`src/rtl/ctrl_pipe_pkg.sv`:
```
// Shared control-bundle layout and stage record for the ID->EX/MEM/WB control pipeline.
package ctrl_pipe_pkg;

  localparam int CTRL_W_DEF   = 8;
  localparam int REG_W        = 5;

  localparam int REGWR_BIT    = 0;
  localparam int MEMRD_BIT    = 1;
  localparam int MEMWR_BIT    = 2;
  localparam int ALUSRC_BIT   = 3;
  localparam int MEMTOREG_BIT = 4;
  localparam int ALUOP_LSB    = 5;
  localparam int ALUOP_W      = 2;

  typedef struct packed {
    logic [CTRL_W_DEF-1:0] ctrl;
    logic [REG_W-1:0]      rd;
    logic                  valid;
  } stage_rec_t;

  // True when the instruction actually reads rs and rs names the producer's rd.
  function automatic logic src_hit(input logic use_en,
                                   input logic [REG_W-1:0] rs,
                                   input logic [REG_W-1:0] rd);
    return use_en & (rs == rd);
  endfunction

endpackage

```
`src/rtl/ctrl_pipe_stage.sv`:
```
// One control-pipeline register: hold keeps, bubble clears, otherwise loads the upstream record.
module ctrl_pipe_stage
  import ctrl_pipe_pkg::*;
#(
  parameter int CTRL_W = CTRL_W_DEF
) (
  input  logic              clk_i,
  input  logic              rst_i,
  input  logic              hold_i,
  input  logic              bubble_i,
  input  logic [CTRL_W-1:0] ctrl_d,
  input  logic [REG_W-1:0]  rd_d,
  input  logic              valid_d,
  output logic [CTRL_W-1:0] ctrl_q,
  output logic [REG_W-1:0]  rd_q,
  output logic              valid_q
);

  logic [CTRL_W-1:0] ctrl_r, ctrl_nxt_s;
  logic [REG_W-1:0]  rd_r, rd_nxt_s;
  logic              valid_r, valid_nxt_s;

  // Next-record select with priority hold > bubble > load.
  always_comb begin
    ctrl_nxt_s  = ctrl_r;
    rd_nxt_s    = rd_r;
    valid_nxt_s = valid_r;
    if (hold_i) begin
      ctrl_nxt_s  = ctrl_r;
      rd_nxt_s    = rd_r;
      valid_nxt_s = valid_r;
    end else if (bubble_i) begin
      ctrl_nxt_s  = {CTRL_W{1'b0}};
      rd_nxt_s    = {REG_W{1'b0}};
      valid_nxt_s = 1'b0;
    end else begin
      ctrl_nxt_s  = ctrl_d;
      rd_nxt_s    = rd_d;
      valid_nxt_s = valid_d;
    end
  end

  // Stage register, cleared asynchronously.
  always_ff @(posedge clk_i or negedge rst_i) begin
    if (!rst_i) begin
      ctrl_r  <= {CTRL_W{1'b0}};
      rd_r    <= {REG_W{1'b0}};
      valid_r <= 1'b0;
    end else begin
      ctrl_r  <= ctrl_nxt_s;
      rd_r    <= rd_nxt_s;
      valid_r <= valid_nxt_s;
    end
  end

  assign ctrl_q  = ctrl_r;
  assign rd_q    = rd_r;
  assign valid_q = valid_r;

endmodule

```
`src/rtl/ctrl_pipe_hazard.sv`:
```
// Control-bundle pipeline from ID through DEPTH stages with EX load-use detection,
// bubble insertion, flush, global hold and a saturating bubble counter.
module ctrl_pipe_hazard #(
  parameter int CTRL_W    = ctrl_pipe_pkg::CTRL_W_DEF,
  parameter int DEPTH     = 3,
  parameter int REGWR_BIT = ctrl_pipe_pkg::REGWR_BIT,
  parameter int MEMRD_BIT = ctrl_pipe_pkg::MEMRD_BIT,
  parameter int CNT_W     = 16
) (
  input  logic                    clk_i,
  input  logic                    rst_i,
  input  logic [CTRL_W-1:0]       ctrl_i,
  input  logic                    valid_i,
  input  logic [4:0]              rd_i,
  input  logic [4:0]              rs1_i,
  input  logic [4:0]              rs2_i,
  input  logic                    rs1_use_i,
  input  logic                    rs2_use_i,
  input  logic                    flush_i,
  input  logic                    hold_i,
  output logic [DEPTH*CTRL_W-1:0] ctrl_o,
  output logic [DEPTH*5-1:0]      rd_o,
  output logic [DEPTH-1:0]        valid_o,
  output logic                    stall_o,
  output logic [CNT_W-1:0]        bubble_cnt_o
);

  import ctrl_pipe_pkg::*;

  if (REGWR_BIT >= CTRL_W || MEMRD_BIT >= CTRL_W || DEPTH < 2) begin : g_param_check
    $error("ctrl_pipe_hazard: control bit index out of range or DEPTH below 2");
  end

  logic [CTRL_W-1:0] st_ctrl_s [DEPTH];
  logic [REG_W-1:0]  st_rd_s   [DEPTH];
  logic [DEPTH-1:0]  st_valid_s;

  logic [CTRL_W-1:0] id_ctrl_s;
  logic              load_use_s;
  logic              ins_bubble_s;
  logic [CNT_W-1:0]  bubble_cnt_r, cnt_nxt_s;

  // A non-valid ID slot must never carry live RegWrite/MemRead into EX.
  assign id_ctrl_s = valid_i ? ctrl_i : {CTRL_W{1'b0}};

  // Only EX is checked: a load there cannot forward in time to the ID reader.
  assign load_use_s = st_valid_s[0]
                    & st_ctrl_s[0][MEMRD_BIT]
                    & (st_rd_s[0] != 5'd0)
                    & valid_i
                    & (src_hit(rs1_use_i, rs1_i, st_rd_s[0]) |
                       src_hit(rs2_use_i, rs2_i, st_rd_s[0]));

  // Flush beats load-use, so the front end is free to redirect instead of stalling.
  assign ins_bubble_s = flush_i | load_use_s;
  assign stall_o      = hold_i | (load_use_s & ~flush_i);

  for (genvar k = 0; k < DEPTH; k++) begin : g_stage
    if (k == 0) begin : g_first
      ctrl_pipe_stage #(.CTRL_W(CTRL_W)) u_stage (
        .clk_i    (clk_i),
        .rst_i    (rst_i),
        .hold_i   (hold_i),
        .bubble_i (ins_bubble_s),
        .ctrl_d   (id_ctrl_s),
        .rd_d     (rd_i),
        .valid_d  (valid_i),
        .ctrl_q   (st_ctrl_s[k]),
        .rd_q     (st_rd_s[k]),
        .valid_q  (st_valid_s[k])
      );
    end else begin : g_rest
      ctrl_pipe_stage #(.CTRL_W(CTRL_W)) u_stage (
        .clk_i    (clk_i),
        .rst_i    (rst_i),
        .hold_i   (hold_i),
        .bubble_i (1'b0),
        .ctrl_d   (st_ctrl_s[k-1]),
        .rd_d     (st_rd_s[k-1]),
        .valid_d  (st_valid_s[k-1]),
        .ctrl_q   (st_ctrl_s[k]),
        .rd_q     (st_rd_s[k]),
        .valid_q  (st_valid_s[k])
      );
    end

    assign ctrl_o[k*CTRL_W +: CTRL_W] = st_ctrl_s[k];
    assign rd_o[k*5 +: 5]             = st_rd_s[k];
  end

  assign valid_o = st_valid_s;

  // Saturating bubble counter; frozen during hold like every stage.
  always_comb begin
    cnt_nxt_s = bubble_cnt_r;
    if (!hold_i && ins_bubble_s && (bubble_cnt_r != {CNT_W{1'b1}})) begin
      cnt_nxt_s = bubble_cnt_r + CNT_W'(1);
    end else begin
      cnt_nxt_s = bubble_cnt_r;
    end
  end

  // Counter register.
  always_ff @(posedge clk_i or negedge rst_i) begin
    if (!rst_i) begin
      bubble_cnt_r <= {CNT_W{1'b0}};
    end else begin
      bubble_cnt_r <= cnt_nxt_s;
    end
  end

  assign bubble_cnt_o = bubble_cnt_r;

endmodule

```
`config.mk`:
```
export PLATFORM = ihp-sg13g2
export DESIGN_NAME = ctrl_pipe_hazard
export DESIGN_NICKNAME = d
export VERILOG_FILES = /design/src/rtl/ctrl_pipe_pkg.sv /design/src/rtl/ctrl_pipe_stage.sv /design/src/rtl/ctrl_pipe_hazard.sv
export SDC_FILE = /design/constraint.sdc
export NUM_CORES = 1
export LEC_CHECK = 0
export BUFFER_PORTS_ARGS = -buffer_cell sg13g2_buf_2
export CORE_MARGIN = 25
export CORE_UTILIZATION = 45
export DETAILED_ROUTE_END_ITERATION = 6
export PLACE_DENSITY = 0.73
export SLEW_MARGIN = 20
export SYNTH_ARGS = -nofsm -noshare
export SYNTH_HDL_FRONTEND = slang
export SYNTH_SLANG_ARGS = --single-unit
```
`constraint.sdc`:
```
create_clock -name clk_i -period 1.8 [get_ports clk_i]
set_clock_uncertainty 0.05 [all_clocks]
set_input_delay 0.18 -clock clk_i [delete_from_list [all_inputs] [get_ports clk_i]]
set_output_delay 0.18 -clock clk_i [all_outputs]
set_load 0.005 [all_outputs]
```
`ihp-sg13g2_excerpts/config.mk`:
```
# Some lines of ihp-sg13g2/config.mk
# A value set with ?= is a default, which the design's own settings replace.
export DONT_USE_CELLS += \
sg13g2_lgcp_1 \
sg13g2_sighold \
sg13g2_slgcp_1 \
sg13g2_dfrbp_2
export IO_PLACER_V ?= Metal2
export IO_PLACER_H ?= Metal3
export MIN_ROUTING_LAYER    ?= Metal2
export MAX_ROUTING_LAYER    ?= Metal5
```
`ihp-sg13g2_excerpts/tech.lef`:
```
# Some lines of ihp-sg13g2/lef/sg13g2_tech.lef
LAYER Metal2
  TYPE ROUTING ;
  DIRECTION VERTICAL ;
  PITCH 0.48 ;
  WIDTH 0.20 ;
END Metal2
LAYER Metal3
  TYPE ROUTING ;
  DIRECTION HORIZONTAL ;
  PITCH 0.42 ;
  WIDTH 0.20 ;
END Metal3
LAYER Metal4
  TYPE ROUTING ;
  DIRECTION VERTICAL ;
  PITCH 0.48 ;
  WIDTH 0.20 ;
END Metal4
LAYER Metal5
  TYPE ROUTING ;
  DIRECTION HORIZONTAL ;
  PITCH 0.42 ;
  WIDTH 0.20 ;
END Metal5
# Some lines of ihp-sg13g2/lef/sg13g2_stdcell.lef
SITE CoreSite
  CLASS CORE ;
  SIZE 0.48 BY 3.78 ;
END CoreSite
```
`ihp-sg13g2_excerpts/setRC.tcl`:
```
# Some lines of ihp-sg13g2/setRC.tcl
# Resistance in kohm and capacitance in pF, per um of wire. Final timing uses extracted values instead.
set_layer_rc -layer Metal2 -resistance 2.53519E-03 -capacitance 1.69121E-04
set_layer_rc -layer Metal3 -resistance 1.54329E-03 -capacitance 1.82832E-04
set_layer_rc -layer Metal4 -resistance 6.31424E-04 -capacitance 1.66454E-04
set_layer_rc -layer Metal5 -resistance 6.84051E-04 -capacitance 8.57431E-05
set_wire_rc -signal -resistance 2.07259E-03 -capacitance 1.73072E-04
set_wire_rc -clock -resistance 2.48603E-03 -capacitance 1.44812E-04
```
`ihp-sg13g2_excerpts/cells.lib`:
```
/* Excerpt of the cell library that the flow read, with its values unchanged. Cells: for some kinds
   of gate, the type with the most instances after synthesis of the first run. It also covers part
   of the worst setup path after synthesis of the first run. Some of that path's arcs have their
   delay table, in full. Further tables are examples, with their first few index points only.
   Everything else is left out. */
/* ihp-sg13g2/lib/sg13g2_stdcell_typ_1p20V_25C.lib */
library (sg13g2_stdcell_typ_1p20V_25C) {
  delay_model : table_lookup;
  capacitive_load_unit (1,pf);
  leakage_power_unit : "1pW";
  time_unit : "1ns";
  voltage_unit : "1V";
  nom_temperature : 25;
  nom_voltage : 1.2;
  operating_conditions (sg13g2_stdcell_typ_1p20V_25C) {
    process : 1;
    temperature : 25;
    voltage : 1.2;
  }
  power_lut_template (POWER_7x7ds1) {
    variable_1 : input_transition_time;
    variable_2 : total_output_net_capacitance;
  }
  lu_table_template (TIMING_DELAY_7x7ds1) {
    variable_1 : input_net_transition;
    variable_2 : total_output_net_capacitance;
  }
  power_lut_template (passive_POWER_7x1ds1) {
    variable_1 : input_transition_time;
  }
  cell (sg13g2_and2_1) {
    area : 9.072;
    cell_leakage_power : 137.61;
    pin (X) {
      direction : "output";
      function : "(A*B)";
      max_capacitance : 0.3;
    }
    pin (A) {
      direction : "input";
      capacitance : 0.00254256;
    }
    pin (B) {
      direction : "input";
      capacitance : 0.00253612;
    }
  }
  cell (sg13g2_buf_2) {
    area : 9.072;
    pin (X) {
      direction : "output";
      function : "A";
      max_capacitance : 0.6;
      timing () {
        related_pin : "A";
        timing_sense : positive_unate;
        timing_type : combinational;
        cell_rise (TIMING_DELAY_7x7ds1) {
          index_1 ("0.0186, 0.0966, 0.174, 0.3294, 0.6408, 1.263, 2.5074");
          index_2 ("0.001, 0.0468, 0.078, 0.1296, 0.216, 0.36, 0.6");
          values ( \
            "0.0560683, 0.126202, 0.169967, 0.241918, 0.362315, 0.562233, 0.895548", \
            "0.0935084, 0.164723, 0.20844, 0.280341, 0.400506, 0.601202, 0.934418", \
            "0.117733, 0.190429, 0.234213, 0.306203, 0.42641, 0.626761, 0.960431", \
            "0.152792, 0.229717, 0.272788, 0.344359, 0.46425, 0.664215, 0.997503", \
            "0.200937, 0.287749, 0.330368, 0.401223, 0.520785, 0.719891, 1.05289", \
            "0.26609, 0.368462, 0.411913, 0.48229, 0.601108, 0.800279, 1.13212", \
            "0.354724, 0.48041, 0.528316, 0.600564, 0.719995, 0.917843, 1.24889" \
          );
        }
      }
    }
    pin (A) {
      direction : "input";
      capacitance : 0.00261926;
    }
  }
  cell (sg13g2_dfrbpq_1) {
    area : 48.9888;
    cell_leakage_power : 510.516;
    pin (Q) {
      direction : "output";
      function : "IQ";
      max_capacitance : 0.3;
      timing () {
        related_pin : "CLK";
        timing_sense : non_unate;
        timing_type : rising_edge;
        cell_fall (TIMING_DELAY_7x7ds1) {
          index_1 ("0.0186, 0.0966, 0.174, 0.3294, 0.6408, 1.263, 2.5074");
          index_2 ("0.001, 0.0234, 0.039, 0.0648, 0.108, 0.18, 0.3");
          values ( \
            "0.154285, 0.209118, 0.243731, 0.300859, 0.396453, 0.555453, 0.820278", \
            "0.191894, 0.246853, 0.281603, 0.338701, 0.434144, 0.593605, 0.857955", \
            "0.217177, 0.272107, 0.306819, 0.363899, 0.459339, 0.618299, 0.883161", \
            "0.253708, 0.308658, 0.343414, 0.400468, 0.495945, 0.654813, 0.919667", \
            "0.304544, 0.359502, 0.394272, 0.451322, 0.546755, 0.705678, 0.97054", \
            "0.373717, 0.428682, 0.463415, 0.520528, 0.615938, 0.774976, 1.03977", \
            "0.460282, 0.51517, 0.549932, 0.607023, 0.702482, 0.861511, 1.12629" \
          );
        }
      }
    }
    pin (CLK) {
      direction : "input";
      capacitance : 0.00276968;
      internal_power () {
        rise_power (passive_POWER_7x1ds1) {
          index_1 ("0.0186, 0.0966");
          values ( \
            "0.0110468, 0.0106605" \
          );
        }
      }
    }
    pin (D) {
      direction : "input";
      capacitance : 0.00141962;
    }
    pin (RESET_B) {
      direction : "input";
      capacitance : 0.00508666;
    }
    ff (IQ,IQN) {
      clear : "RESET_B'";
      clocked_on : "CLK";
      next_state : "D";
    }
  }
  cell (sg13g2_mux2_1) {
    area : 18.144;
    cell_leakage_power : 246.339;
    pin (X) {
      direction : "output";
      function : "(!S*A0)+(S*A1)";
      max_capacitance : 0.3;
      internal_power () {
        related_pin : "S";
        rise_power (POWER_7x7ds1) {
          index_1 ("0.0186, 0.0966");
          index_2 ("0.001, 0.0234");
          values ( \
            "0.00907677, 0.00945737", \
            "0.00898543, 0.00934673" \
          );
        }
      }
    }
    pin (A0) {
      direction : "input";
      capacitance : 0.00278055;
    }
    pin (A1) {
      direction : "input";
      capacitance : 0.00288461;
    }
    pin (S) {
      direction : "input";
      capacitance : 0.00505031;
    }
  }
  cell (sg13g2_nand4_1) {
    area : 10.8864;
    pin (Y) {
      direction : "output";
      function : "!(A*B*C*D)";
      max_capacitance : 0.3;
      timing () {
        related_pin : "C";
        timing_sense : negative_unate;
        timing_type : combinational;
        cell_fall (TIMING_DELAY_7x7ds1) {
          index_1 ("0.0186, 0.0966, 0.174, 0.3294, 0.6408, 1.263, 2.5074");
          index_2 ("0.001, 0.0234, 0.039, 0.0648, 0.108, 0.18, 0.3");
          values ( \
            "0.0791897, 0.257114, 0.379621, 0.581898, 0.920276, 1.48483, 2.42468", \
            "0.10484, 0.287102, 0.410026, 0.612881, 0.951772, 1.51633, 2.45636", \
            "0.122763, 0.31317, 0.436788, 0.639716, 0.978718, 1.5433, 2.48382", \
            "0.149237, 0.359991, 0.487556, 0.692292, 1.03187, 1.59691, 2.53813", \
            "0.184844, 0.43981, 0.57861, 0.793643, 1.13878, 1.70466, 2.64554", \
            "0.231357, 0.56474, 0.728882, 0.968928, 1.3381, 1.91894, 2.86522", \
            "0.305536, 0.750595, 0.96008, 1.24848, 1.67121, 2.30329, 3.28792" \
          );
        }
      }
    }
    pin (A) {
      direction : "input";
      capacitance : 0.00287103;
    }
    pin (B) {
      direction : "input";
      capacitance : 0.00301034;
    }
    pin (C) {
      direction : "input";
      capacitance : 0.00302907;
    }
    pin (D) {
      direction : "input";
      capacitance : 0.00299934;
    }
  }
  cell (sg13g2_xnor2_1) {
    area : 14.5152;
    cell_leakage_power : 194.767;
    pin (Y) {
      direction : "output";
      function : "!(A^B)";
      max_capacitance : 0.3;
    }
    pin (A) {
      direction : "input";
      capacitance : 0.00562179;
    }
    pin (B) {
      direction : "input";
      capacitance : 0.00508831;
    }
  }
}
```
# [Word-level counts from Yosys, hierarchy flattened]
# Index checks and enable logic that the tools add are counted.
# W data, S select, Z words.
[op_classes] mux=4 n_reduce_logical=4 eq_ne=3 bitwise=11 n_addsub=1
[op_table] cell="$add A16 B1 Y16 const B" n=1
[op_table] cell="$mux W8" n=2
[op_table] cell="$ne A16 B16 Y1 const B" n=1
[op_table] cell="$eq A5 B5 Y1" n=2
[op_table] cell="$and A1 B1 Y1" n=7
[op_table] cell="$mux W5" n=1
[op_table] cell="$reduce_bool A5 Y1" n=1
[op_table] cell="$or A1 B1 Y1" n=3
[op_table] cell="$logic_and A1 B1 Y1" n=2
[op_table] cell="$logic_not A1 Y1" n=1
[op_table] cell="$mux W1" n=1
[op_table] cell="$not A1 Y1" n=1
[totals] elab_cells=33 reg_bits=58

# [Longest topological paths before layout]
# Gate-level depths: netlist of the first run.
[logic_depth] depth_word=7 depth_mapped=8 mapped_depth_nobuf=6

# [Modules after synthesis]
# A second synthesis of the first run with hierarchy kept.
[hier_totals] hier_cells=284 hier_area_um2=5443.2
[by_module_without_submodules] mod="ctrl_pipe_stage" n_inst=3 cells_each=60 area_per_inst_um2=1222.9 seq_area_each_um2=685.8
[by_module_without_submodules] mod="ctrl_pipe_hazard" n_inst=1 cells_each=104 area_per_inst_um2=1774.4 seq_area_each_um2=783.8

# [Worst setup path after synthesis of the first run]
# No wires, ideal clock.
[synth_timing] path_type="reg-to-reg" from="register g_stage[0].g_first.u_stage.rd_r[0]" to="register bubble_cnt_r[9] (netlist: bubble_cnt_o[9])" t_arrival_ns=1.114 setup_slack_ns=0.513 path_stages_with_launch=9 path_cell_list="dfrbpq_1 xor2_1 nor4_2 a22oi_1 o21ai_1 buf_2 buf_8 nand4_1 xnor2_1"
[synth_via] elab_chain_cells=7 word_cells_on_any_way=12 classes_between="eq/ne: 2; bitwise: 7; reduce/logical: 3"
[synth_lines] element="start: declaration" line_no="ctrl_pipe_stage.sv:20" text="logic [REG_W-1:0] rd_r, rd_nxt_s;"
[synth_lines] element="start signal: assignment" line_no="ctrl_pipe_stage.sv:47" text="rd_r <= {REG_W{1'b0}};"
[synth_lines] element="start signal: assignment" line_no="ctrl_pipe_stage.sv:51" text="rd_r <= rd_nxt_s;"
[synth_lines] element="$eq A5 B5 Y1 / $reduce_bool A5 Y1 (equally long branches)" line_no="ctrl_pipe_pkg.sv:25, ctrl_pipe_hazard.sv:49"
[synth_lines] element="$and A1 B1 Y1 (on tied branches)" line_no="ctrl_pipe_pkg.sv:25, ctrl_pipe_hazard.sv:49"
[synth_lines] element="$or A1 B1 Y1 / $and A1 B1 Y1 (equally long branches)" line_no="ctrl_pipe_hazard.sv:51, ctrl_pipe_hazard.sv:50"
[synth_lines] element="$and A1 B1 Y1 (*)" line_no="ctrl_pipe_hazard.sv:51" text="& (src_hit(rs1_use_i, rs1_i, st_rd_s[0]) |"
[synth_lines] element="$or A1 B1 Y1 (*)" line_no="ctrl_pipe_hazard.sv:55" text="assign ins_bubble_s = flush_i | load_use_s;"
[synth_lines] element="$logic_and A1 B1 Y1 (*) (2 in series)" line_no="ctrl_pipe_hazard.sv:96" text="if (!hold_i && ins_bubble_s && (bubble_cnt_r != {CNT_W{1'b1}})) begin"
[synth_lines] element="end signal: assignment" line_no="ctrl_pipe_hazard.sv:106" text="bubble_cnt_r <= {CNT_W{1'b0}};"
[synth_lines] element="end signal: assignment" line_no="ctrl_pipe_hazard.sv:108" text="bubble_cnt_r <= cnt_nxt_s;"
[synth_lines] element="end: declaration" line_no="ctrl_pipe_hazard.sv:41" text="logic [CNT_W-1:0] bubble_cnt_r, cnt_nxt_s;"
# Every way passes the cells marked *; elsewhere a longest branch is shown, timed or not.
# A chain may end at the register's enable or synchronous reset.

# [Worst setup path in the final report of the first run]
[layout_timing] from="register g_stage[0].g_first.u_stage.rd_r[1]" to="register bubble_cnt_r[14] (netlist: bubble_cnt_o[14])"
# Same word-level chain as after synthesis.

# [Cells and area after synthesis of the first run, for the excerpt's cell types]
[synth_cell_usage] cell="dfrbpq_1" n=58 total_area_um2=2841.4
[synth_cell_usage] cell="mux2_1" n=28 total_area_um2=508.0
[synth_cell_usage] cell="and2_1" n=16 total_area_um2=145.2
[synth_cell_usage] cell="xnor2_1" n=14 total_area_um2=203.2
[synth_cell_usage] cell="nand4_1" n=8 total_area_um2=87.1
[synth_cell_usage] cell="buf_2" n=1 total_area_um2=9.1
[synth_cell_usage] cell="types not in the excerpt (20)" n=78 total_area_um2=801.9
[synth_cell_usage] cell="all cells" n=203 total_area_um2=4595.8

# [Slew, load and delay along the worst setup path after synthesis of the first run]
# No wires, ideal clock.
[synth_launch] path_type="reg-to-reg" launch_clock_arrival_ns=0.0000
[synth_arcs] cell="dfrbpq_1" arc="CLK->Q" edge_in_out="rise->fall" input_transition_ns=0.0000 fanout=6 load_pF=0.0235 arc_delay_ns=0.2004
[synth_arcs] cell="xor2_1" arc="A->X" edge_in_out="fall->fall" input_transition_ns=0.0791 fanout=1 load_pF=0.0058 arc_delay_ns=0.1235
[synth_arcs] cell="nor4_2" arc="A->Y" edge_in_out="fall->rise" input_transition_ns=0.0627 fanout=1 load_pF=0.0031 arc_delay_ns=0.1381
[synth_arcs] cell="a22oi_1" arc="A1->Y" edge_in_out="rise->fall" input_transition_ns=0.0922 fanout=3 load_pF=0.0096 arc_delay_ns=0.1146
[synth_arcs] cell="o21ai_1" arc="A1->Y" edge_in_out="fall->rise" input_transition_ns=0.0901 fanout=1 load_pF=0.0027 arc_delay_ns=0.1049
[synth_arcs] cell="buf_2" arc="A->X" edge_in_out="rise->rise" input_transition_ns=0.0687 fanout=7 load_pF=0.0263 arc_delay_ns=0.1192
[synth_arcs] cell="buf_8" arc="A->X" edge_in_out="rise->rise" input_transition_ns=0.0654 fanout=10 load_pF=0.0308 arc_delay_ns=0.0903
[synth_arcs] cell="nand4_1" arc="C->Y" edge_in_out="rise->fall" input_transition_ns=0.0308 fanout=1 load_pF=0.0051 arc_delay_ns=0.1156
[synth_arcs] cell="xnor2_1" arc="B->Y" edge_in_out="fall->fall" input_transition_ns=0.1029 fanout=1 load_pF=0.0014 arc_delay_ns=0.1074
[synth_path_end] t_arrival_ns=1.1141 t_required_ns=1.6272 setup_slack_ns=0.5131

==> results.md, run 1 <==
- The run finished, with violations left.
- The checks that failed: max-fanout violations.
- Clock-pin slew was measured on the worst setup and hold paths at around 30 ps.
- Metal2 is the most crowded layer.
- The clock net in this run drives a total of just under 60 sinks.
- The netlist area before placement is 4596 sq um.
- The tool flagged a number of max-cap violations equal to 0.
- At the worst endpoint, the arrival time is about 1800 ps.
- The length of the first detailed-routing pass in iterations is 4.
- Entering global routing, the biggest net connects 17 pins.
- After the first detailed-routing iteration, the DRC count stood at 89.
- Measured in cells, the most critical reg-to-reg path has a length of 7.
- The post-synthesis to final-layout area growth is 33.12%.
- After detailed routing, the total wire length is between 9000 and 10000 microns.
- Setup violations remaining at the end of the flow were counted as 0.
- The number of gates resized after CTS was 0.
- Headroom to the max-slew limit came out at between 80 and 90%.
- In this run the critical register-to-register path is captured at bubble_cnt_o[14].
- The flip-flop cell with the highest count after synthesis is sg13g2_dfrbpq_1.
- The count of mapped cells out of synthesis is between 200 and 250.
- The worst register-to-register path begins at g_stage[0].g_first.u_stage.rd_q[1].
- The number of port buffers is 88.
- The root buffer selected by CTS is sg13g2_buf_4.
- In this run, synthesis produced a sequential element count of just under 60.
- In this run the worst path has a maximum fanout of 6.
- Pin placement for this block handled a little under 90 I/O pins.
- For this configuration, the core starts out at a cell density of 46.61%.
- For this run, the total global-route usage over all layers was measured as under 10%.
- Power spread over the standard cell area amounts to ~550 nW/um^2.
- The number of max-fanout violations in the final report is 1.
- The congestion estimate from routability-driven global placement came to ~0.5.
- The wire length of the first global-routing pass is 14540 microns.
- For the worst-skew pair, the clock arrives at the later sink with an insertion delay of around 320 ps.
- The number of global-route vias before repair is between 2000 and 2500.
- The die covers 22820 sq um.
- The maximum count of clock buffers along a single path is 2.
- The H-tree depth is 4.
- In the layout the commonest cells are 88 x sg13g2_buf_2, 58 x sg13g2_dfrbpq_1, 28 x sg13g2_mux2_1.
- The min-delay analysis places its worst path in the category in -> async.
- The number of hold violations in the final report is 0.
- Buffers inserted to repair hold after CTS numbered 13.
- Once detailed placement completed, the half-perimeter wirelength came to 7592 microns.
- STA classifies the critical path startpoint as a register.
- The worst path needs 1624 ps of the cycle, external delays included.
- The synthesis warning total is 1.
- TritonCTS built the clock tree.
- The die is approximately 150 microns wide.
- The floorplan step set the die height to roughly 150 microns.
- Setup repair after global routing left no endpoint under its margin.
- The final layout net count is 363.
- The worst setup path is captured at a register.
- The number of clock buffers added by TritonCTS is 17.
- The initial antenna violation count is 0.
- The fmax is slightly above 600 MHz.
- The final global-route overflow total is 0.
- Cells with a size suffix above 1 make up around a third of the layout.
- The Metal3 track demand over resource in global routing is ~8.5%.
- The fraction of Metal4 tracks used by global routing is 0%.
- Final hold analysis gives a worst-case slack of ~50 ps.
- The worst setup path is of the reg -> reg kind.
- After floorplanning, the core was divided into 26 placement rows.
- The standby leakage power is between 200 and 300 nW.
- The total area inside the core boundary comes to 9859 sq um.
- When the netlist entered floorplanning its net count stood at around 230.
- Data on the critical path is required at its endpoint by between 1500 and 2000 ps.
- The share of synthesized area occupied by flip-flops and latches is ~60%.
- After routing, the total negative slack on setup checks comes to 0 ps.
- The total count of max-transition violations in the final report came to 0.
- The final route contains about 1900 vias.
- After clock tree synthesis, the setup repair step added 0 buffers.
- The global-route Metal2 utilization is between 10% and 20%.
- The average routed wire per standard cell is between 20 and 30 microns.
- Across the VDD grid, the largest voltage drop is approximately 0.0033 V.
- The flow inserted 0 tap cells.
- The leading cell type in the layout, fill and taps excluded is sg13g2_buf_2.
- In this run the mean area of a mapped cell was roughly 23 sq um.
- The worst setup slack for register-to-register paths is ~180 ps.
- The number of antenna cells inserted is 0.
- After synthesis, the netlist uses 26 different library cells.
- The count of nets left with antenna violations once routing finished came out at 0.
- After detailed routing, the number of remaining DRC violations is 0.
- At the end of the flow the core is filled with cells to 62.05%.
- The final clock period utilization by the worst path is ~90%.
- Dividing the detail-routed via count by the number of cells gives roughly 5.5.
- The slew of the pin with the lowest slew margin is 315.2 ps.
==> cell type report <==
| type | count | area [sq um] |
|---|---|---|
| flip-flops and latches | 58 | 2841 |
| clock inverters | 6 | 32.66 |
| fillers | 498 | 3741 |
| inverters | 7 | 38.10 |
| multi-input cells | 128 | 1626 |
| repair buffers | 121 | 1188 |
| clock buffers | 17 | 391.9 |
==> registers in the layout, indices dropped and copies added (netlist names) <==
name                             cells
bubble_cnt_o                        16
g_stage.g_rest.u_stage.ctrl_q       16
g_stage.g_rest.u_stage.rd_q         10
g_stage.g_first.u_stage.ctrl_q       8
g_stage.g_first.u_stage.rd_q         5
g_stage.g_rest.u_stage.valid_q       2
g_stage.g_first.u_stage.valid_q      1
==> through the flow <==
step,std cells,total power [mW],instance area [sq um],setup WS (ps)
final,337,3.388,6118,176.3
after global routing,337,3.535,6118,70.93
after CTS,337,3.424,6118,180.7
after detailed placement,301,2.356,5481,189.1
after global placement,301,2.344,5481,240.4
after floorplan,203,2.151,4596,513.1
==> Yosys cell counts (3+ instances only) <==
library cell / instances / area (sq um)
sg13g2_dfrbpq_1: 58 / 2841
sg13g2_mux2_1: 28 / 508.0
sg13g2_and2_1: 16 / 145.2
sg13g2_xnor2_1: 14 / 203.2
sg13g2_a21o_1: 10 / 127.0
sg13g2_buf_1: 8 / 58.06
sg13g2_nand2_1: 8 / 58.06
sg13g2_nand3_1: 8 / 72.58
sg13g2_nand4_1: 8 / 87.09
sg13g2_xor2_1: 8 / 116.1
sg13g2_inv_1: 7 / 38.10
sg13g2_o21ai_1: 7 / 63.50
sg13g2_nand2b_1: 4 / 36.29
sg13g2_nor2_1: 3 / 21.77
==> cell families after synthesis <==
| logic type | after synthesis | share of synthesized area [%] |
|---|---|---|
| flip-flops | 58 | 61.82 |
| AND/OR/NAND/NOR | 59 | 12.55 |
| buffers and inverters | 17 | 2.803 |
| AO/OA/AOI/OAI | 18 | 4.381 |
| multiplexers | 29 | 11.49 |
| XOR/XNOR | 22 | 6.948 |
==> critical path, cell delays in order, from the launching register on <==
cell and delay (ps):
sg13g2_dfrbpq_1 260, sg13g2_xor2_1 140, sg13g2_nor4_2 160, sg13g2_a22oi_1 160, sg13g2_o21ai_1 310, sg13g2_buf_8 160, sg13g2_nand4_1 120, sg13g2_mux2_1 150
==> metal layers <==
metal / vias up / wire length, microns
Metal1: 1007 / -
Metal2: 827 / 5572
Metal3: 23 / 3800
Metal4: 0 / 134
Metal5: - / 0
==> worst max path at each step <==
stage	start	end	slack, ps	depth (start not counted)
after floorplan	g_stage[0].g_first.u_stage.rd_q[0]	bubble_cnt_o[9]	510	8
after global placement	g_stage[0].g_first.u_stage.rd_q[0]	bubble_cnt_o[14]	240	7
after detailed placement	g_stage[0].g_first.u_stage.rd_q[1]	bubble_cnt_o[14]	190	7
after CTS	g_stage[0].g_first.u_stage.rd_q[1]	bubble_cnt_o[14]	180	7
after global routing	g_stage[0].g_first.u_stage.rd_q[1]	bubble_cnt_o[1]	70	7
final	g_stage[0].g_first.u_stage.rd_q[1]	bubble_cnt_o[14]	180	7
==> where the power goes <==
group | switching, mW | total [mW] | internal [mW]
Clock | 0.364 | 1.04 | 0.677
Sequential | 0.0869 | 2.02 | 1.93
Combinational | 0.135 | 0.331 | 0.197
Total | 0.585 | 3.39 | 2.80
(Power assumes the default switching activity.)
==> run 2, diff against run 1 <==
--- a/config.mk
+++ b/config.mk
@@ -9,8 +9,9 @@
 export CORE_MARGIN = 25
 export CORE_UTILIZATION = 45
 export DETAILED_ROUTE_END_ITERATION = 6
-export PLACE_DENSITY = 0.73
+export PLACE_DENSITY = 0.71
 export SLEW_MARGIN = 20
 export SYNTH_ARGS = -nofsm -noshare
 export SYNTH_HDL_FRONTEND = slang
+export SYNTH_HIERARCHICAL = 1
 export SYNTH_SLANG_ARGS = --single-unit
==> results.md, run 2 <==
- The run finished, with violations left.
- The checks that failed: max-fanout violations.
- The fraction of synthesized cell area taken by the top area cell type is 52.20% (-9.6 points).
- The total routing resource utilization after global routing is 5.814% (-0.21 points).
- The maximum VDD drop is 0.008173 V (+150%).
- The total wirelength of the detailed-routed design was 10780 microns (+13%).
- The number of core rows is 28 (+7.7%).
- The effective utilization at floorplan is 46.99% (+0.38 points).
- The total count of max-transition violations in the final report is 0 (unchanged).
- The post-CTS setup buffer count is 0 (unchanged).
- The final clock period utilization by the worst path is 85.68% (-4.5 points).
- The core outline area came to 11580 sq um (+17%).
- In the post-synthesis netlist, the biggest area contributors are sg13g2_dfrbpq_1 52%, sg13g2_buf_16 7.5%, sg13g2_o21ai_1 7.3%, sg13g2_nand2_1 5.9%, sg13g2_nand2b_1 5.2%.
- The amount of wire on Metal4 after detailed routing is 110 microns (-18%).
- The sum of negative setup slack is 0 ps (unchanged).
- Relative to the synthesized area, the layout overhead comes to 20.40%.
- The delay of the slowest cell on the worst path came to 260 ps (-50 ps).
- The critical path starts at g_stage[0].g_first.u_stage/rd_q[0].
- The multi-input logic area was 2067 sq um (+27%).
- The initial antenna violation count is 0 (unchanged).
- The detailed-route vias per instance is 5.467 (-0.78%).
- The final instance count without filler cells is 428 (+27%).
- The netlist area before placement is 5443 sq um (+18%).
- The number of remaining DRC errors is 0 (unchanged).
- The cell type of the slowest stage on the worst timing path is sg13g2_dfrbpq_1.
- The CTS sink count came to 58 (unchanged).
- In the layout the commonest cells are 89 x sg13g2_buf_2, 58 x sg13g2_dfrbpq_1, 44 x sg13g2_o21ai_1, 44 x sg13g2_nand2_1.
- The H-tree depth was 4 (unchanged).
- The standby leakage power is 350.7 nW (+26%).
- The cell count after placement is 400 (+33%).
- The post-synthesis cell type count is 29 (+12%).
- The final global-route overflow total came to 0 (unchanged).
- The detailed-route via count is 2340 (+26%).
- The slew of the pin with the lowest slew margin is 223.7 ps (-91.53 ps).
- The largest total area in the synthesized netlist belongs to sg13g2_dfrbpq_1.
- The total power came to 3.336 mW (-1.6%).
- The synthesized flop and latch total is 58 (unchanged).
- The final worst hold slack came to 25.13 ps (-24.87 ps).
- The most frequently used cell type in the post-synthesis netlist is sg13g2_dfrbpq_1.
- The synthesis warning total is 6 (+5).
- The die extent in x is 160.0 microns (+5.9%).
- The maximum count of clock buffers along a single path was 2 (unchanged).
- The placed wire-length estimate is 8663 microns (+14%).
- The share of synthesized area occupied by flip-flops and latches came to 52.20% (-9.6 points).
- The headroom to the max-slew limit is 91.08% (+3.7 points).
- The number of max-fanout violations in the final report is 1 (unchanged).
- The worst setup slack for register-to-register paths is 260 ps (+80 ps).
- The routability-driven placement congestion ratio is 0.5348 (+7.9%).
- The critical register-to-register path startpoint is g_stage[0].g_first.u_stage/rd_q[0].
- The register cell area after layout is 2841 sq um (unchanged).
- The maximum number of pins on one net before global-route repair is 17 (unchanged).
- The wire length of the first global-routing pass is 16210 microns (+11%).
- The fmax is 648.4 MHz (+5.3%).
- The final setup violation count was 0 (unchanged).
- The later-pin clock latency in the skew report came to 330 ps (about the same).
- The top-level I/O count was 89 (unchanged).
- The number of antenna cells inserted is 0 (unchanged).
- The tree is rooted in a sg13g2_buf_4.
- The number of routed nets with antenna violations is 0 (unchanged).
- The worst setup slack after placement is 288.0 ps (+98.84 ps).
- The nature of the critical path endpoint is a register.
- The average routed wire per standard cell came to 25.18 microns (-11%).
- The power density over the cells is 509.0 nW/um^2 (-8.1%).
- The min-delay analysis places its worst path in the category in -> async.
- The top fanout value on the critical path was 8 (+2).
- The number of global-route vias before repair is 2417 (+18%).
- The number of hold violations in the final report is 0 (unchanged).
- The area of the die came to 25590 sq um (+12%).
- The length of the first detailed-routing pass in iterations is 4 (unchanged).
- The worst setup path is launched from a register.
- The wire length the detailed router placed on Metal2 is 5764 microns (+3.4%).
- The CTS clock-pin slew for the worst setup and hold paths was 30 ps (about the same).
- Traced cell by cell, the critical path runs through xor2_1 > nor4_2 > a22oi_1 > o21ai_1 > buf_1 > buf_2 > nand4_1 > xnor2_1.
- The first-iteration detailed-routing DRC count is 137 (+54%).
- The final layout net count is 454 (+25%).
- The number of port buffers is 88 (unchanged).
- The required time at the endpoint of the critical path came to 1960 ps (about the same).
- The arrival time of the worst setup path is 1700 ps (-80 ps).
- The die extent in y was 160.0 microns (+5.9%).
- The share of final-layout standard cells stronger than drive strength 1 is 28.74% (-4.2 points).
- The final critical path time including I/O delays and setup is 1542 ps (-81.43 ps).
- The filler cell count in the final layout is 647 (+30%).
- The well-tap cell count is 0 (unchanged).
- The total clock buffers created by CTS is 17 (unchanged).
- The flip-flop cell with the highest count after synthesis is sg13g2_dfrbpq_1.
- Leaving out fill and tap cells, the most frequent cell in the layout is sg13g2_buf_2.
- Setup repair after global routing left no endpoint under its margin.
- The critical path in this run is classified as reg -> reg.
- The total of max-cap violations was 0 (unchanged).
- The post-route worst setup slack is 257.7 ps (+81.43 ps).
- The count of mapped cells out of synthesis is 284 (+40%).
- After synthesis, the most frequently instantiated cells are 58 x sg13g2_dfrbpq_1, 44 x sg13g2_nand2_1, 44 x sg13g2_o21ai_1.
- The mean instance size in the synthesized netlist is 19.17 sq um (-15%).
- The wire length on Metal3 is 4901 microns (+29%).
- TritonCTS built the clock tree.
## run 2: critical path: cells and delay by family, from the launching register on
kind | cells | cell delay (ps)
buffers and inverters | 2 | 320
AND/OR/NAND/NOR | 2 | 290
flip-flops | 1 | 260
XOR/XNOR | 2 | 260
AO/OA/AOI/OAI | 2 | 250
## run 2: metal layers
metal / vias up / part of all wire, % / track usage, %
Metal5: - / 0 / 0
Metal4: 0 / 1.0 / 0
Metal3: 27 / 45 / 9.344
Metal2: 1048 / 53 / 14.47
Metal1: 1265 / - / -
## run 2: kinds of logic (layout without fill, tap and decap cells)
family / Yosys count / after routing / synth area share (%)
flops: 58 / 58 / 52.20
compound gates: 49 / 49 / 8.399
xor+xnor: 23 / 23 / 6.133
other cells: 1 / 10 / 0.1333
simple gates: 134 / 134 / 23.43
buf+inv: 19 / 154 / 9.700
## run 2: timing repair
| item | in CTS | in global routing |
|---|---|---|
| gates resized for setup | 0 | 0 |
| hold buffers | 5 | 0 |
| setup endpoints to repair | 0 | 0 |
| hold endpoints to repair | 5 | 0 |
## run 2: final cells by class
| class | instances | area share, % |
|---|---|---|
| timing repair buffer | 125 | 17.00 |
| clock buffer | 17 | 5.980 |
| sequential | 58 | 43.36 |
| inverter | 6 | 0.5260 |
| tie | 10 | 1.107 |
| multi-input combinational | 206 | 31.53 |
| clock inverter | 6 | 0.4983 |
## run 2: per-stage QoR
step           instance area [sq um]  util (%)
2_1_floorplan                   5509         -
3_3_place_gp                    6047     52.21
3_5_place_dp                    6047     52.21
4_1_cts                         6554     56.58
5_1_grt                         6554     56.58
6_report                        6554     56.58
## run 2: worst paths after layout
kind                                                             end  depth (start not counted)
worst min register to register                       bubble_cnt_o[7]                          1
max in group asynchronous          g_stage[1].g_rest.u_stage/rd_q[0]                          3
worst max register to register                      bubble_cnt_o[13]                          8
min in group clk_i              g_stage[0].g_first.u_stage/ctrl_q[5]                          4
worst min-delay path                                bubble_cnt_o[15]                          1
worst max-delay path                                bubble_cnt_o[13]                          8
## run 2: power breakdown
part	internal [mW]	total, mW	switching, mW
combinational	0.168	0.315	0.147
clock	0.678	1.05	0.372
sequential	1.89	1.97	0.0766
==> run 3, diff against run 2 <==
==> constraint.sdc (replaced) <==
create_clock -name clk_i -period 1.8 [get_ports clk_i]
set_clock_uncertainty 0.05 [all_clocks]
set_input_delay 0.54 -clock clk_i [delete_from_list [all_inputs] [get_ports clk_i]]
set_output_delay 0.54 -clock clk_i [all_outputs]
set_load 0.005 [all_outputs]
==> results.md, run 3 (synthesized netlist as in run 2, its figures left out) <==
- The run finished, with violations left.
- The final reports fail on max-fanout violations, negative setup slack.
- The routability-driven placement congestion ratio is 0.5443 (+1.8%).
- The total power came to 3.337 mW (about the same).
- Leaving out fill and tap cells, the most frequent cells in the layout are 87 x sg13g2_buf_2, 53 x sg13g2_dfrbpq_1, 44 x sg13g2_o21ai_1, 44 x sg13g2_nand2_1, 38 x sg13g2_buf_1.
- The required time at the endpoint of the critical path was 1210 ps (-750 ps).
- The length of the first detailed-routing pass in iterations is 4 (unchanged).
- The average routed wire per standard cell came to 24.97 microns (-0.81%).
- Setup repair after global routing could not meet its margin everywhere.
- The power density over the cells is 503.4 nW/um^2 (-1.1%).
- Traced cell by cell, the critical path runs through buf_8 > xor2_1 > nor4_2 > a22oi_1 > nor3_2 > or2_1 > buf_2.
- The top fanout value on the critical path is 2 (-6).
- The leading cell type in the layout, fill and taps excluded is sg13g2_buf_2.
- The die extent in y is 160.0 microns (unchanged).
- Compared with the post-synthesis result, the final layout area differs by 21.80%.
- The H-tree depth is 4 (unchanged).
- The slew of the pin with the lowest slew margin is 332.8 ps (+109.1 ps).
- The top-level I/O count is 89 (unchanged).
- The element type at the critical path start is a primary input.
- The TritonCTS clock tree is built.
- The later-pin clock latency in the skew report was 330 ps (about the same).
- The final global-route overflow total came to 0 (unchanged).
- The number of remaining DRC errors came to 0 (unchanged).
- The number of antenna cells inserted is 0 (unchanged).
- The post-route worst setup slack is -64.41 ps (-322.1 ps).
- The final setup violation count was 1 (+1).
- The final clock period utilization by the worst path is 103.6% (+18 points).
- The wire length of the first global-routing pass is 16380 microns (+1.0%).
- The die extent in x came to 160.0 microns (unchanged).
- Broken down by cell family, the worst path's largest delay share belongs to simple AND/OR/NAND/NOR gates.
- The effective utilization at floorplan is 46.99% (unchanged).
- The area of the die came to 25590 sq um (unchanged).
- The share of final-layout standard cells stronger than drive strength 1 is 30.48% (+1.7 points).
- The placed wire-length estimate came to 8575 microns (-1.0%).
- The fmax is 536.4 MHz (-17%).
- The total clock buffers created by CTS is 17 (unchanged).
- The critical path start-end classification is in -> out.
- The total of max-cap violations is 0 (unchanged).
- The headroom to the max-slew limit is 86.73% (-4.4 points).
- The number of max-fanout violations in the final report is 1 (unchanged).
- The well-tap cell count was 0 (unchanged).
- The total count of max-transition violations in the final report is 0 (unchanged).
- The number of buffers and inverters on the critical path came to 2 (unchanged).
- The core outline area is 11580 sq um (unchanged).
- The number of global-route vias before repair came to 2402 (-0.62%).
- The number of port buffers is 88 (unchanged).
- The total routing resource utilization after global routing came to 5.875% (+0.061 points).
- The number of routed nets with antenna violations is 0 (unchanged).
- The worst setup path is captured at a primary output.
- The standby leakage power is 349.1 nW (-0.45%).
- The final layout net count was 459 (+1.1%).
- The number of core rows is 28 (unchanged).
- The first-iteration detailed-routing DRC count is 85 (-38%).
- The total wirelength of the detailed-routed design was 10810 microns (+0.35%).
- The maximum VDD drop is 0.004311 V (-47%).
- The maximum count of clock buffers along a single path came to 2 (unchanged).
- The maximum number of pins on one net before global-route repair is 17 (unchanged).
- The final worst hold slack is 236.1 ps (+211.0 ps).
- The detailed-route vias per instance is 5.333 (-2.5%).
- The detailed-route via count is 2309 (-1.3%).
- The final critical path time including I/O delays and setup was 1864 ps (+322.1 ps).
- The delay of the slowest cell on the worst path was 180 ps (-80 ps).
- The cell type of the slowest stage on the worst timing path is sg13g2_nor4_2.
- The path category of the worst min-delay check is reg -> reg.
- The post-route core utilization was 57.24% (+0.66 points).
- The CTS sink count came to 58 (unchanged).
- The arrival time of the worst setup path is 1270 ps (-430 ps).
- The number of buffers added to fix hold violations after cts is 0 (-5).
- The CTS clock-pin slew for the worst setup and hold paths came to 30 ps (about the same).
- The filler cell count in the final layout is 641 (-0.93%).
- The root buffer selected by CTS is sg13g2_buf_4.
- The number of hold violations in the final report is 0 (unchanged).
- The initial antenna violation count is 0 (unchanged).
## run 3: cell count changes in the layout (fill, tap and decap cells not counted)
| cell | change |
|---|---|
| sg13g2_buf_1 | +7 |
| sg13g2_buf_2 | -2 |
| sg13g2_buf_4 | +1 |
| sg13g2_buf_8 | +4 |
| sg13g2_dfrbpq_1 | -5 |
| sg13g2_dfrbpq_2 | +5 |
| sg13g2_dlygate4sd3_1 | -5 |
| sg13g2_nor3_1 | -1 |
| sg13g2_nor3_2 | +1 |
## run 3: worst min-delay path: stages, from the launching register on
cell	delay, ps
sg13g2_dfrbpq_1	180
sg13g2_nand2_1	40
sg13g2_o21ai_1	40
## run 3: layout make-up
cell class | count | area [sq um] | area share [%]
timing repair buffer | 130 | 1174 | 17.71
clock buffer | 17 | 391.9 | 5.911
inverter | 6 | 34.47 | 0.5200
multi-input combinational | 206 | 2074 | 31.28
tie | 10 | 72.58 | 1.095
clock inverter | 6 | 32.66 | 0.4926
sequential | 58 | 2850 | 42.99
## run 3: where the power goes
part	switching, mW	total [mW]	internal, mW
sequential	0.0739	1.97	1.90
combinational	0.147	0.321	0.174
clock	0.369	1.05	0.678
## run 3: final timing paths
kind                                                      from  slack [ps]  cells after the start                                    to
setup reg to reg            g_stage[0].g_first.u_stage/rd_q[4]         370                      9  g_stage[0].g_first.u_stage/ctrl_q[2]
hold reg to reg            g_stage[2].g_rest.u_stage/ctrl_q[3]         240                      2   g_stage[2].g_rest.u_stage/ctrl_q[3]
hold / removal             g_stage[2].g_rest.u_stage/ctrl_q[3]         240                      2   g_stage[2].g_rest.u_stage/ctrl_q[3]
setup / recovery                                      rs2_i[4]         -60                      7                               stall_o
min in group asynchronous                                rst_i         410                      1  g_stage[0].g_first.u_stage/ctrl_q[3]
max in group asynchronous                                rst_i         850                      3   g_stage[2].g_rest.u_stage/ctrl_q[7]
## run 3: through the flow
| step | cell area, sq um | TNS (ps) | setup WS, ps | instances |
|---|---|---|---|---|
| 2_1_floorplan | 5509 | 0 | 127.4 | 293 |
| 6_report | 6630 | -64.41 | -64.41 | 433 |
| 5_1_grt | 6630 | -125.3 | -125.3 | 433 |
| 3_5_place_dp | 6087 | -77.09 | -77.09 | 404 |
| 4_1_cts | 6583 | -68.44 | -68.44 | 428 |
| 3_3_place_gp | 6087 | -61.40 | -61.40 | 404 |
## run 3: layer usage
| layer | wire length, microns | GRT usage (%) | part of all wire [%] | vias to the layer above |
|---|---|---|---|---|
| Metal4 | 72 | 0 | 0.67 | 0 |
| Metal3 | 4767 | 9.290 | 44 | 16 |
| Metal5 | 0 | 0 | 0 | - |
| Metal1 | - | - | - | 1277 |
| Metal2 | 5974 | 14.81 | 55 | 1016 |
## run 3: repair_timing
item / 4_1_cts / 5_1_grt
pin swaps: 2 / 3
setup buffers: 1 / 5
gates cloned: 0 / 0
gates resized for setup: 7 / 3
setup endpoints to repair: 1 / 1
